[src/rtl/dom_gf16_inverter_pipe.sv]
`default_nettype none
// ============================================================================
// Module  : dom_gf16_inverter_pipe
// Brief   : Stallable, valid-pipelined DOM-masked GF(2^4) normal-basis inverter.
// Revision: 1.0
// ============================================================================

// Masked GF(2^2) multiplier with one register stage. DEP=1 blinds Y with fresh
// shares of B so Y+B may be recombined after the register (two-share use only).
module dom_gf4_mul #(
    parameter int SHARES = 2,
    parameter int DEP    = 0
) (
    input  logic                          clk,
    input  logic                          rst_n,
    input  logic                          i_en,
    input  logic [2*SHARES-1:0]           i_x,
    input  logic [2*SHARES-1:0]           i_y,
    input  logic [SHARES*(SHARES-1)-1:0]  i_z,
    input  logic [2*SHARES-1:0]           i_b,
    output logic [2*SHARES-1:0]           o_q
);
    function automatic logic [1:0] f_mul(input logic [1:0] a, input logic [1:0] b);
        logic m;
        m = (a[1] ^ a[0]) & (b[1] ^ b[0]);
        return {(a[1] & b[1]) ^ m, (a[0] & b[0]) ^ m};
    endfunction

    logic [2*SHARES-1:0]        w_yi;
    logic [2*SHARES*SHARES-1:0] w_terms;
    logic [2*SHARES-1:0]        w_s;

    for (genvar i = 0; i < SHARES; i++) begin : g_row
        for (genvar j = 0; j < SHARES; j++) begin : g_col
            logic [1:0] w_t;
            logic [1:0] r_t;
            if (i == j) begin : g_inner
                assign w_t = f_mul(i_x[2*i+:2], w_yi[2*j+:2]);
            end else begin : g_cross
                localparam int LO = (i < j) ? i : j;
                localparam int HI = (i < j) ? j : i;
                localparam int K  = LO*SHARES - (LO*(LO+1))/2 + (HI-LO-1);
                assign w_t = f_mul(i_x[2*i+:2], w_yi[2*j+:2]) ^ i_z[2*K+:2];
            end
            always_ff @(posedge clk or negedge rst_n) begin
                if (!rst_n)    r_t <= '0;
                else if (i_en) r_t <= w_t;
            end
            assign w_terms[2*(i*SHARES+j)+:2] = r_t;
        end
    end

    // Shares only meet after the DOM register.
    always_comb begin
        w_s = '0;
        for (int i = 0; i < SHARES; i++) begin
            for (int j = 0; j < SHARES; j++) begin
                w_s[2*i+:2] = w_s[2*i+:2] ^ w_terms[2*(i*SHARES+j)+:2];
            end
        end
    end

    if (DEP != 0) begin : g_dep
        logic [2*SHARES-1:0] r_x;
        logic [2*SHARES-1:0] r_yb;
        logic [1:0]          w_yb;
        assign w_yi = i_b;
        always_ff @(posedge clk or negedge rst_n) begin
            if (!rst_n) begin
                r_x  <= '0;
                r_yb <= '0;
            end else if (i_en) begin
                r_x  <= i_x;
                r_yb <= i_y ^ i_b;
            end
        end
        always_comb begin
            w_yb = '0;
            for (int i = 0; i < SHARES; i++) w_yb = w_yb ^ r_yb[2*i+:2];
        end
        // X*(Y+B) + X*B = X*Y
        for (genvar i = 0; i < SHARES; i++) begin : g_out
            assign o_q[2*i+:2] = f_mul(r_x[2*i+:2], w_yb) ^ w_s[2*i+:2];
        end
    end else begin : g_indep
        logic w_unused_b;
        assign w_unused_b = ^i_b;
        assign w_yi = i_y;
        assign o_q  = w_s;
    end
endmodule

module dom_gf16_inverter_pipe #(
    parameter int SHARES                   = 2,
    parameter int EIGHT_STAGED_SBOX        = 0,
    parameter int FIRST_ORDER_OPTIMIZATION = 1
) (
    input  logic                          ClkxCI,
    input  logic                          RstxBI,
    input  logic                          EnxSI,
    input  logic                          InValidxSI,
    input  logic [4*SHARES-1:0]           _XxDI,
    input  logic [SHARES*(SHARES-1)-1:0]  _Zmul1xDI,
    input  logic [SHARES*(SHARES-1)-1:0]  _Zmul2xDI,
    input  logic [SHARES*(SHARES-1)-1:0]  _Zmul3xDI,
    input  logic [2*SHARES-1:0]           _Bmul1xDI,
    input  logic [2*SHARES-1:0]           _Bmul2xDI,
    input  logic [2*SHARES-1:0]           _Bmul3xDI,
    output logic                          RandReq1xSO,
    output logic                          RandReq23xSO,
    output logic                          OutValidxSO,
    output logic [4*SHARES-1:0]           _QxDO
);
    localparam int LATENCY = 2 + EIGHT_STAGED_SBOX;
    localparam int DEP     = (SHARES == 2 && FIRST_ORDER_OPTIMIZATION != 0) ? 1 : 0;

    logic [2*SHARES-1:0] w_a, w_b, w_c, w_p, w_e;
    logic [2*SHARES-1:0] w_am, w_bm, w_em, w_q2, w_q3;
    logic [2*SHARES-1:0] r_a, r_b, r_c;
    logic [LATENCY-1:0]  r_valid;

    // Per share: C = N * (A+B)^2, all linear so no cross-share mixing.
    for (genvar i = 0; i < SHARES; i++) begin : g_s0
        logic [1:0] w_d;
        assign w_a[2*i+:2] = _XxDI[4*i+2+:2];
        assign w_b[2*i+:2] = _XxDI[4*i+:2];
        assign w_d         = {w_a[2*i] ^ w_b[2*i], w_a[2*i+1] ^ w_b[2*i+1]};
        assign w_c[2*i+:2] = {w_d[0], w_d[1] ^ w_d[0]};
    end

    always_ff @(posedge ClkxCI or negedge RstxBI) begin
        if (!RstxBI) begin
            r_a     <= '0;
            r_b     <= '0;
            r_c     <= '0;
            r_valid <= '0;
        end else if (EnxSI) begin
            r_a     <= w_a;
            r_b     <= w_b;
            r_c     <= w_c;
            r_valid <= {r_valid[LATENCY-2:0], InValidxSI};
        end
    end

    dom_gf4_mul #(.SHARES(SHARES), .DEP(DEP)) u_mul1 (
        .clk(ClkxCI), .rst_n(RstxBI), .i_en(EnxSI),
        .i_x(w_a), .i_y(w_b), .i_z(_Zmul1xDI), .i_b(_Bmul1xDI), .o_q(w_p)
    );

    // E = (C + A*B)^-1, the GF(2^2) inverse being a bit swap.
    for (genvar i = 0; i < SHARES; i++) begin : g_s1
        assign w_e[2*i+:2] = {r_c[2*i] ^ w_p[2*i], r_c[2*i+1] ^ w_p[2*i+1]};
    end

    if (EIGHT_STAGED_SBOX != 0) begin : g_eight
        logic [2*SHARES-1:0] r_e, r_a2, r_b2;
        always_ff @(posedge ClkxCI or negedge RstxBI) begin
            if (!RstxBI) begin
                r_e  <= '0;
                r_a2 <= '0;
                r_b2 <= '0;
            end else if (EnxSI) begin
                r_e  <= w_e;
                r_a2 <= r_a;
                r_b2 <= r_b;
            end
        end
        assign w_am = r_a2;
        assign w_bm = r_b2;
        assign w_em = r_e;
    end else begin : g_five
        assign w_am = r_a;
        assign w_bm = r_b;
        assign w_em = w_e;
    end

    dom_gf4_mul #(.SHARES(SHARES), .DEP(DEP)) u_mul2 (
        .clk(ClkxCI), .rst_n(RstxBI), .i_en(EnxSI),
        .i_x(w_am), .i_y(w_em), .i_z(_Zmul2xDI), .i_b(_Bmul2xDI), .o_q(w_q2)
    );

    dom_gf4_mul #(.SHARES(SHARES), .DEP(DEP)) u_mul3 (
        .clk(ClkxCI), .rst_n(RstxBI), .i_en(EnxSI),
        .i_x(w_bm), .i_y(w_em), .i_z(_Zmul3xDI), .i_b(_Bmul3xDI), .o_q(w_q3)
    );

    for (genvar i = 0; i < SHARES; i++) begin : g_q
        assign _QxDO[4*i+:4] = {w_q3[2*i+:2], w_q2[2*i+:2]};
    end

    assign RandReq1xSO  = InValidxSI & EnxSI & RstxBI;
    assign RandReq23xSO = EnxSI & r_valid[LATENCY-2];
    assign OutValidxSO  = r_valid[LATENCY-1];
endmodule
`default_nettype wire

[config.mk]
export PLATFORM = asap7
export DESIGN_NAME = dom_gf16_inverter_pipe
export DESIGN_NICKNAME = d
export VERILOG_FILES = /design/src/rtl/dom_gf16_inverter_pipe.sv
export SDC_FILE = /design/constraint.sdc
export NUM_CORES = 1
export LEC_CHECK = 0
export BUFFER_PORTS_ARGS = -buffer_cell BUFx2_ASAP7_75t_R
export CAP_MARGIN = 20
export CORE_UTILIZATION = 35
export CORNER = TC
export DETAILED_ROUTE_END_ITERATION = 10
export SETUP_SLACK_MARGIN = 10.0
export SKIP_CTS_REPAIR_TIMING = 1
export SLEW_MARGIN = 20
export SYNTH_ARGS = -nofsm -noshare
export SYNTH_HDL_FRONTEND = slang
export SYNTH_SLANG_ARGS = --single-unit
export TNS_END_PERCENT = 10
[constraint.sdc]
# times in ps, capacitances in fF
create_clock -name ClkxCI -period 584 [get_ports ClkxCI]
set_input_delay 58.4 -clock ClkxCI [delete_from_list [all_inputs] [get_ports ClkxCI]]
set_output_delay 58.4 -clock ClkxCI [all_outputs]
set_load 2 [all_outputs]
==> run_results.csv, run 1 <==
group,metric,value,unit
critical_path,path_common_cell,"XNOR2x2",
critical_path,crit_required,526,ps
hold_path,hold_path.class,"primary input to asynchronous set/reset pin",
final_layout,seqCellArea,22.0,µm²
clocking,cts.sinks,58,
critical_path,crit_path_max_incr_delay,77,ps
clocking,cts.htree.levels,3,
drt,via_per_inst,6.03,
sta,rsz0062_at_grt,"false",
drt,first_iter_violations,116,
yosys,ys_ff_latch,58,
yosys,synth.avg_cell_area,0.144,µm²
sta,finalSetupViolCount,0,
yosys,ys_seq_area_share,34.2,%
sta,slew_viol_final,0,
placement,dp_hpwl,868,µm
clocking,cts.clk_slew.worst_paths,21,ps
global_route,grt_pass1_vias,3692,
final_layout,multi_input_area,39.2,µm²
critical_path,crit_end,"_QxDO[7]",
sta,fmax,2700,MHz
yosys,synth_area_leaders,"DFFASRHQNx1, XNOR2x2, XNOR2x1",
pwr,peakVddDrop,1520,µV
yosys,synth_area_leader_cell,"DFFASRHQNx1",
final_layout,layout.nets,569,
final_layout,num-fill-cells,895,
global_route,grt_pass1_wl,1.81,mm
yosys,synthesis.area,64.2,µm²
drt,wl_per_cell,1.70,µm
floorplanning,fp.dieH,15.5,µm
critical_path,r2r_cells,4,
final_layout,area_delta_synth_final,13.8,%
placement,gp_congestion,0.544,
pwr,p_sw,212,µW
yosys,syn_inst,446,
critical_path,timing.rr.end,"u_mul2.g_dep.r_yb[0]",
clocking,cts_tree,"built",
critical_path,path_cells,"XOR2x2 > AND2x2 > XNOR2x2 > OA21x2 > XNOR2x2 > BUFx2",
critical_path,worstReg2RegStart,"u_mul1.g_dep.r_x[0]",
critical_path,start_kind,"register",
clocking,cts_buffer_depth,2,
pwr,seqPwrFrac,26.6,%
pwr,p_sw_share,36.1,%
global_route,grtUsageTotal,5.77,%
final_layout,final_cell_mix,"DFFASRHQNx1, TIEHIx1, XNOR2x2",
floorplanning,die_area,242,µm²
global_route,grt_max_degree,48,
critical_path,end_kind,"output port",
critical_path,r2r_slack,341,ps
drt,wl_m2,455,µm
sta,final-hold-violation-count,0,
yosys,yosysTopAreaCellShare,34.2,%
yosys,synth_cell_types,24,
sta,max_slew_margin,51.7,%
critical_path,cp_slowest_cell,"DFFASRHQNx1",
pwr,p_int,375,µW
sta,fin_skew,3.25,ps
final_layout,drive_gt1_share,42.8,%
floorplanning,start_util,36.0,%
critical_path,crit_path_start,"u_mul3.g_dep.r_yb[2]",
pwr,design_power_total,587,µW
run_status,status,"complete, no violations",
critical_path,crit_fanout,3,
critical_path,cp_data_arrival_time,312,ps
floorplanning,die_x,15.5,µm
drt,routed-wl-m4,61,µm
floorplanning,row_count,49,
pwr,leakage,47.1,nW
drt,first_pass_iters,2,
global_route,overflow,0,
sta,period_minus_slack,370,ps
drt,dr_wl_m3,540,µm
pwr,clockPowerShare,16.3,%
drt,drt-total-wl,1.09,mm
final_layout,final_core_util,40.9,%
floorplanning,core_area,179,µm²
pwr,comb_power_share,57.1,%
pwr,p_per_area,8030,nW/µm²
floorplanning,ioPinCount,41,
flow_run,maxCapViolations,0,
drt,drc,0,
sta,tightest_slew,155,ps
yosys,yosys_warnings,1,
drt,antenna_left,0,
critical_path,crit_family,"XOR/XNOR gates",
placement,numPortBuffers,40,
clocking,clk_latency,61,ps
critical_path,path_class,"register to output port",
critical_path,crit_cells,6,
sta,setup_tns,0,ps
drt,dr_total_vias,3869,
clocking,cts_buffers,9,
critical_path,path_buf_inv,1,
clocking,cts-root-buf,"BUFx4",
sta,min_period_over_period,63.4,%
final_layout,antenna_cells,0,
## cell usage after synthesis
library cell,number
AOI21x1,8
BUFx3,5
XOR2x1,2
XNOR2x2,56
NOR2x1,29
NAND2x1,24
DFFASRHQNx1,58
INVx1,35
OAI21x1,1
OA211x2,14
BUFx2,12
AND2x4,2
OR3x1,14
AO21x1,44
XOR2x2,25
BUFx6f,1
OR2x2,5
AO21x2,4
AO22x1,1
AND2x2,36
TIEHIx1,1
OA21x2,32
AND3x1,8
XNOR2x1,29
## power groups by stage
stage	registers (mW)	logic, mW	clock network, mW
2_1_floorplan	0.154	0.287	0
3_3_place_gp	0.159	0.336	0
3_5_place_dp	0.159	0.339	0
4_1_cts	0.156	0.339	0.0970
5_1_grt	0.158	0.352	0.101
6_report	0.156	0.335	0.0956
## per-stage QoR
step                      hold WS (ps)  cell area, µm²  std cells  setup WS [ps]
after floorplan                   37.2            66.7        503            305
after global placement            61.6            71.3        626            253
after detailed placement          62.1            71.3        626            248
after CTS                         13.1            73.1        642            211
after global routing              12.5            73.1        642            202
final                             10.0            73.1        642            214
## logic make-up after synthesis
group	share of synthesized area (%)
AO/OA/AOI/OAI	16.1
XOR/XNOR	28.7
other	0.0681
AND/OR/NAND/NOR	16.3
flip-flops	34.2
buffers and inverters	4.65
## metal layers
layer  share of wire (%)  vias to the layer above  global-route usage, %
M7                     0                        -                      0
M6                     0                        0                      0
M5                   3.5                        0                   2.38
M4                   5.6                       32                   1.33
M3                    49                      127                   11.3
M2                    42                     2191                   13.2
M1                     -                     1519                      -
## how the worst min path moves through the flow
stage / startpoint / to / cells after the start
after CTS: RstxBI / u_mul2.g_row[0].g_col[1].r_t[1] / 1
after global routing: RstxBI / u_mul2.g_dep.r_x[0] / 1
after global placement: u_mul3.g_row[1].g_col[1].r_t[0] / u_mul3.g_row[1].g_col[1].r_t[0] / 1
after floorplan: RstxBI / r_b[0] / 0
after detailed placement: u_mul3.g_row[1].g_col[1].r_t[0] / u_mul3.g_row[1].g_col[1].r_t[0] / 1
final: RstxBI / u_mul2.g_dep.r_x[0] / 1
## final cells by class
class | count | share of cell area (%)
sequential | 58 | 30.1
inverter | 35 | 2.09
multi-input combinational | 334 | 53.6
tie | 58 | 3.47
tap | 98 | 3.91
timing repair buffer | 43 | 4.35
clock buffer | 13 | 2.15
clock inverter | 3 | 0.319
## flip-flops by register name, indices dropped and copies added, names as in the netlist, 4 cells and up
| register | flops |
|---|---|
| u_mul1.g_row.g_col.r_t | 8 |
| u_mul2.g_row.g_col.r_t | 8 |
| u_mul3.g_row.g_col.r_t | 8 |
| r_b | 4 |
| r_c | 4 |
| u_mul1.g_dep.r_x | 4 |
| u_mul1.g_dep.r_yb | 4 |
| u_mul2.g_dep.r_x | 4 |
| u_mul2.g_dep.r_yb | 4 |
| u_mul3.g_dep.r_x | 4 |
| u_mul3.g_dep.r_yb | 4 |
Note: power is estimated with default switching activity, not from simulation.
==> inputs of run 2 (changes only) <==
==> constraint.sdc (replaced) <==
# times in ps, capacitances in fF
create_clock -name ClkxCI -period 360 [get_ports ClkxCI]
set_input_delay 36 -clock ClkxCI [delete_from_list [all_inputs] [get_ports ClkxCI]]
set_output_delay 36 -clock ClkxCI [all_outputs]
set_load 2 [all_outputs]
==> run_results.csv, run 2 (synthesis results as in run 1) <==
group,metric,value,unit
clocking,cts_tree,"built",
hold_path,hold_path.class,"primary input to asynchronous set/reset pin",
drt,drc,0,
placement,numPortBuffers,40,
floorplanning,row_count,49,
critical_path,cp_data_arrival_time,304,ps
sta,fmax,2940,MHz
clocking,clk_latency,62,ps
placement,dp_hpwl,844,µm
pwr,p_per_area,13000,nW/µm²
final_layout,stdcell_count,650,
final_layout,top_regs,"u_mul1.g_row.g_col.r_t (8), u_mul2.g_row.g_col.r_t (8), u_mul3.g_row.g_col.r_t (8)",
critical_path,cp_slowest_cell,"DFFASRHQNx1",
final_layout,antenna_cells,0,
sta,tightest_slew,111,ps
global_route,grt_max_degree,59,
floorplanning,die_x,15.5,µm
final_layout,area_delta_synth_final,15.0,%
clocking,cts.sinks,58,
clocking,cts-root-buf,"BUFx4",
sta,slew_viol_final,0,
global_route,grt_pass1_wl,1.75,mm
drt,routed.top_layer,"M5",
floorplanning,core_area,179,µm²
critical_path,path_common_cell,"XNOR2x2",
drt,wl_m2,436,µm
floorplanning,ioPinCount,41,
run_status,status,"complete, no violations",
clocking,cts_buffers,9,
sta,rsz0062_at_grt,"true",
drt,dr_wl_m3,543,µm
floorplanning,start_util,36.0,%
pwr,peakVddDrop,2870,µV
sta,max_slew_margin,65.2,%
final_layout,num-fill-cells,876,
drt,first_iter_violations,84,
critical_path,crit_path_start,"u_mul3.g_dep.r_yb[2]",
global_route,overflow,0,
drt,drt-total-wl,1.08,mm
final_layout,final_cell_mix,"DFFASRHQNx1, TIEHIx1, XNOR2x2",
pwr,leakage,47.9,nW
clocking,cts_buffer_depth,2,
drt,dr_total_vias,3867,
placement,pre_cts_ws,81.1,ps
critical_path,crit_required,324,ps
pwr,design_power_total,962,µW
global_route,grt_pass1_vias,3611,
clocking,cts.clk_slew.worst_paths,22,ps
final_layout,layout.nets,577,
placement,gp_congestion,0.551,
floorplanning,die_area,242,µm²
critical_path,crit_fanout,3,
final_layout,drive_gt1_share,43.7,%
drt,via_per_inst,5.95,
sta,setup_tns,0,ps
drt,routed-wl-m4,69,µm
flow_run,maxCapViolations,0,
sta,fin_skew,4.24,ps
critical_path,start_kind,"register",
critical_path,path_cells,"XOR2x2 > AND2x2 > XNOR2x2 > OA21x2 > XNOR2x2 > BUFx3",
placement,dp_cells,628,
drt,first_pass_iters,3,
critical_path,crit_path_max_incr_delay,75,ps
critical_path,end_kind,"output port",
floorplanning,fp.dieH,15.5,µm
sta,setup_ws,19.6,ps
critical_path,r2r_slack,114,ps
sta,finalSetupViolCount,0,
sta,period_minus_slack,340,ps
sta,final-hold-violation-count,0,
sta,min_period_over_period,94.6,%
drt,antenna_left,0,
clocking,cts.htree.levels,3,
final_layout,final_core_util,41.3,%
critical_path,worstReg2RegStart,"u_mul1.g_dep.r_x[2]",
global_route,grtUsageTotal,5.58,%
drt,wl_per_cell,1.66,µm
critical_path,path_class,"register to output port",
==> run 2: cell types whose count changed in the layout (fill, tap and decap cells not counted) <==
cell and change:
BUFx3 +5, BUFx6f +2, INVx4 +2, BUFx10 -1
INVx3 -1, INVx5 +1
==> run 2: layer usage <==
layer / vias to the layer above / GRT usage [%]
M6: 0 / 0
M5: 0 / 1.88
M2: 2177 / 12.6
M3: 129 / 11.2
M4: 28 / 1.55
M1: 1533 / -
M7: - / 0
==> run 2: through the flow <==
stage / hold WS (ps) / cell area [µm²]
6_report: 1.09 / 73.8
5_1_grt: 2.74 / 73.8
4_1_cts: -2.09 / 73.3
3_5_place_dp: 60.3 / 71.6
3_3_place_gp: 60.4 / 71.6
2_1_floorplan: 14.8 / 66.7
==> run 2: layout make-up <==
type                    count  area, µm²  share of cell area [%]
multi-input cells         334       39.2                    53.1
repair buffers             51       3.98                    5.39
tie cells                  58       2.54                    3.44
clock inverters             5      0.437                   0.593
clock buffers              11       1.30                    1.76
inverters                  35       1.53                    2.07
well taps                  98       2.86                    3.87
flip-flops and latches     58       22.0                    29.8
==> run 2: power breakdown <==
| group | leakage (nW) | internal (mW) | total [mW] | switching [mW] |
|---|---|---|---|---|
| logic | 35.5 | 0.328 | 0.561 | 0.233 |
| registers | 10.3 | 0.210 | 0.251 | 0.0409 |
| clock network | 2.13 | 0.0723 | 0.149 | 0.0772 |
==> run 2: path summary, 6_finish.rpt <==
path,to,cells past startpoint
worst max-delay path,_QxDO[7],6
worst min-delay path,u_mul2.g_row[1].g_col[1].r_t[0],2
worst max register to register,u_mul2.g_row[1].g_col[0].r_t[0],5
worst min register to register,u_mul3.g_row[1].g_col[1].r_t[0],1
max in group asynchronous,u_mul3.g_dep.r_yb[0],2
min in group ClkxCI,u_mul1.g_dep.r_x[0],2
==> run 2: worst max-delay path, delay by kind of cell, from the launching register on <==
family,cells,cell delay (ps)
AO/OA/AOI/OAI,1,24
XOR/XNOR,3,105
AND/OR/NAND/NOR,1,21
flip-flops,1,75
buffers and inverters,1,18
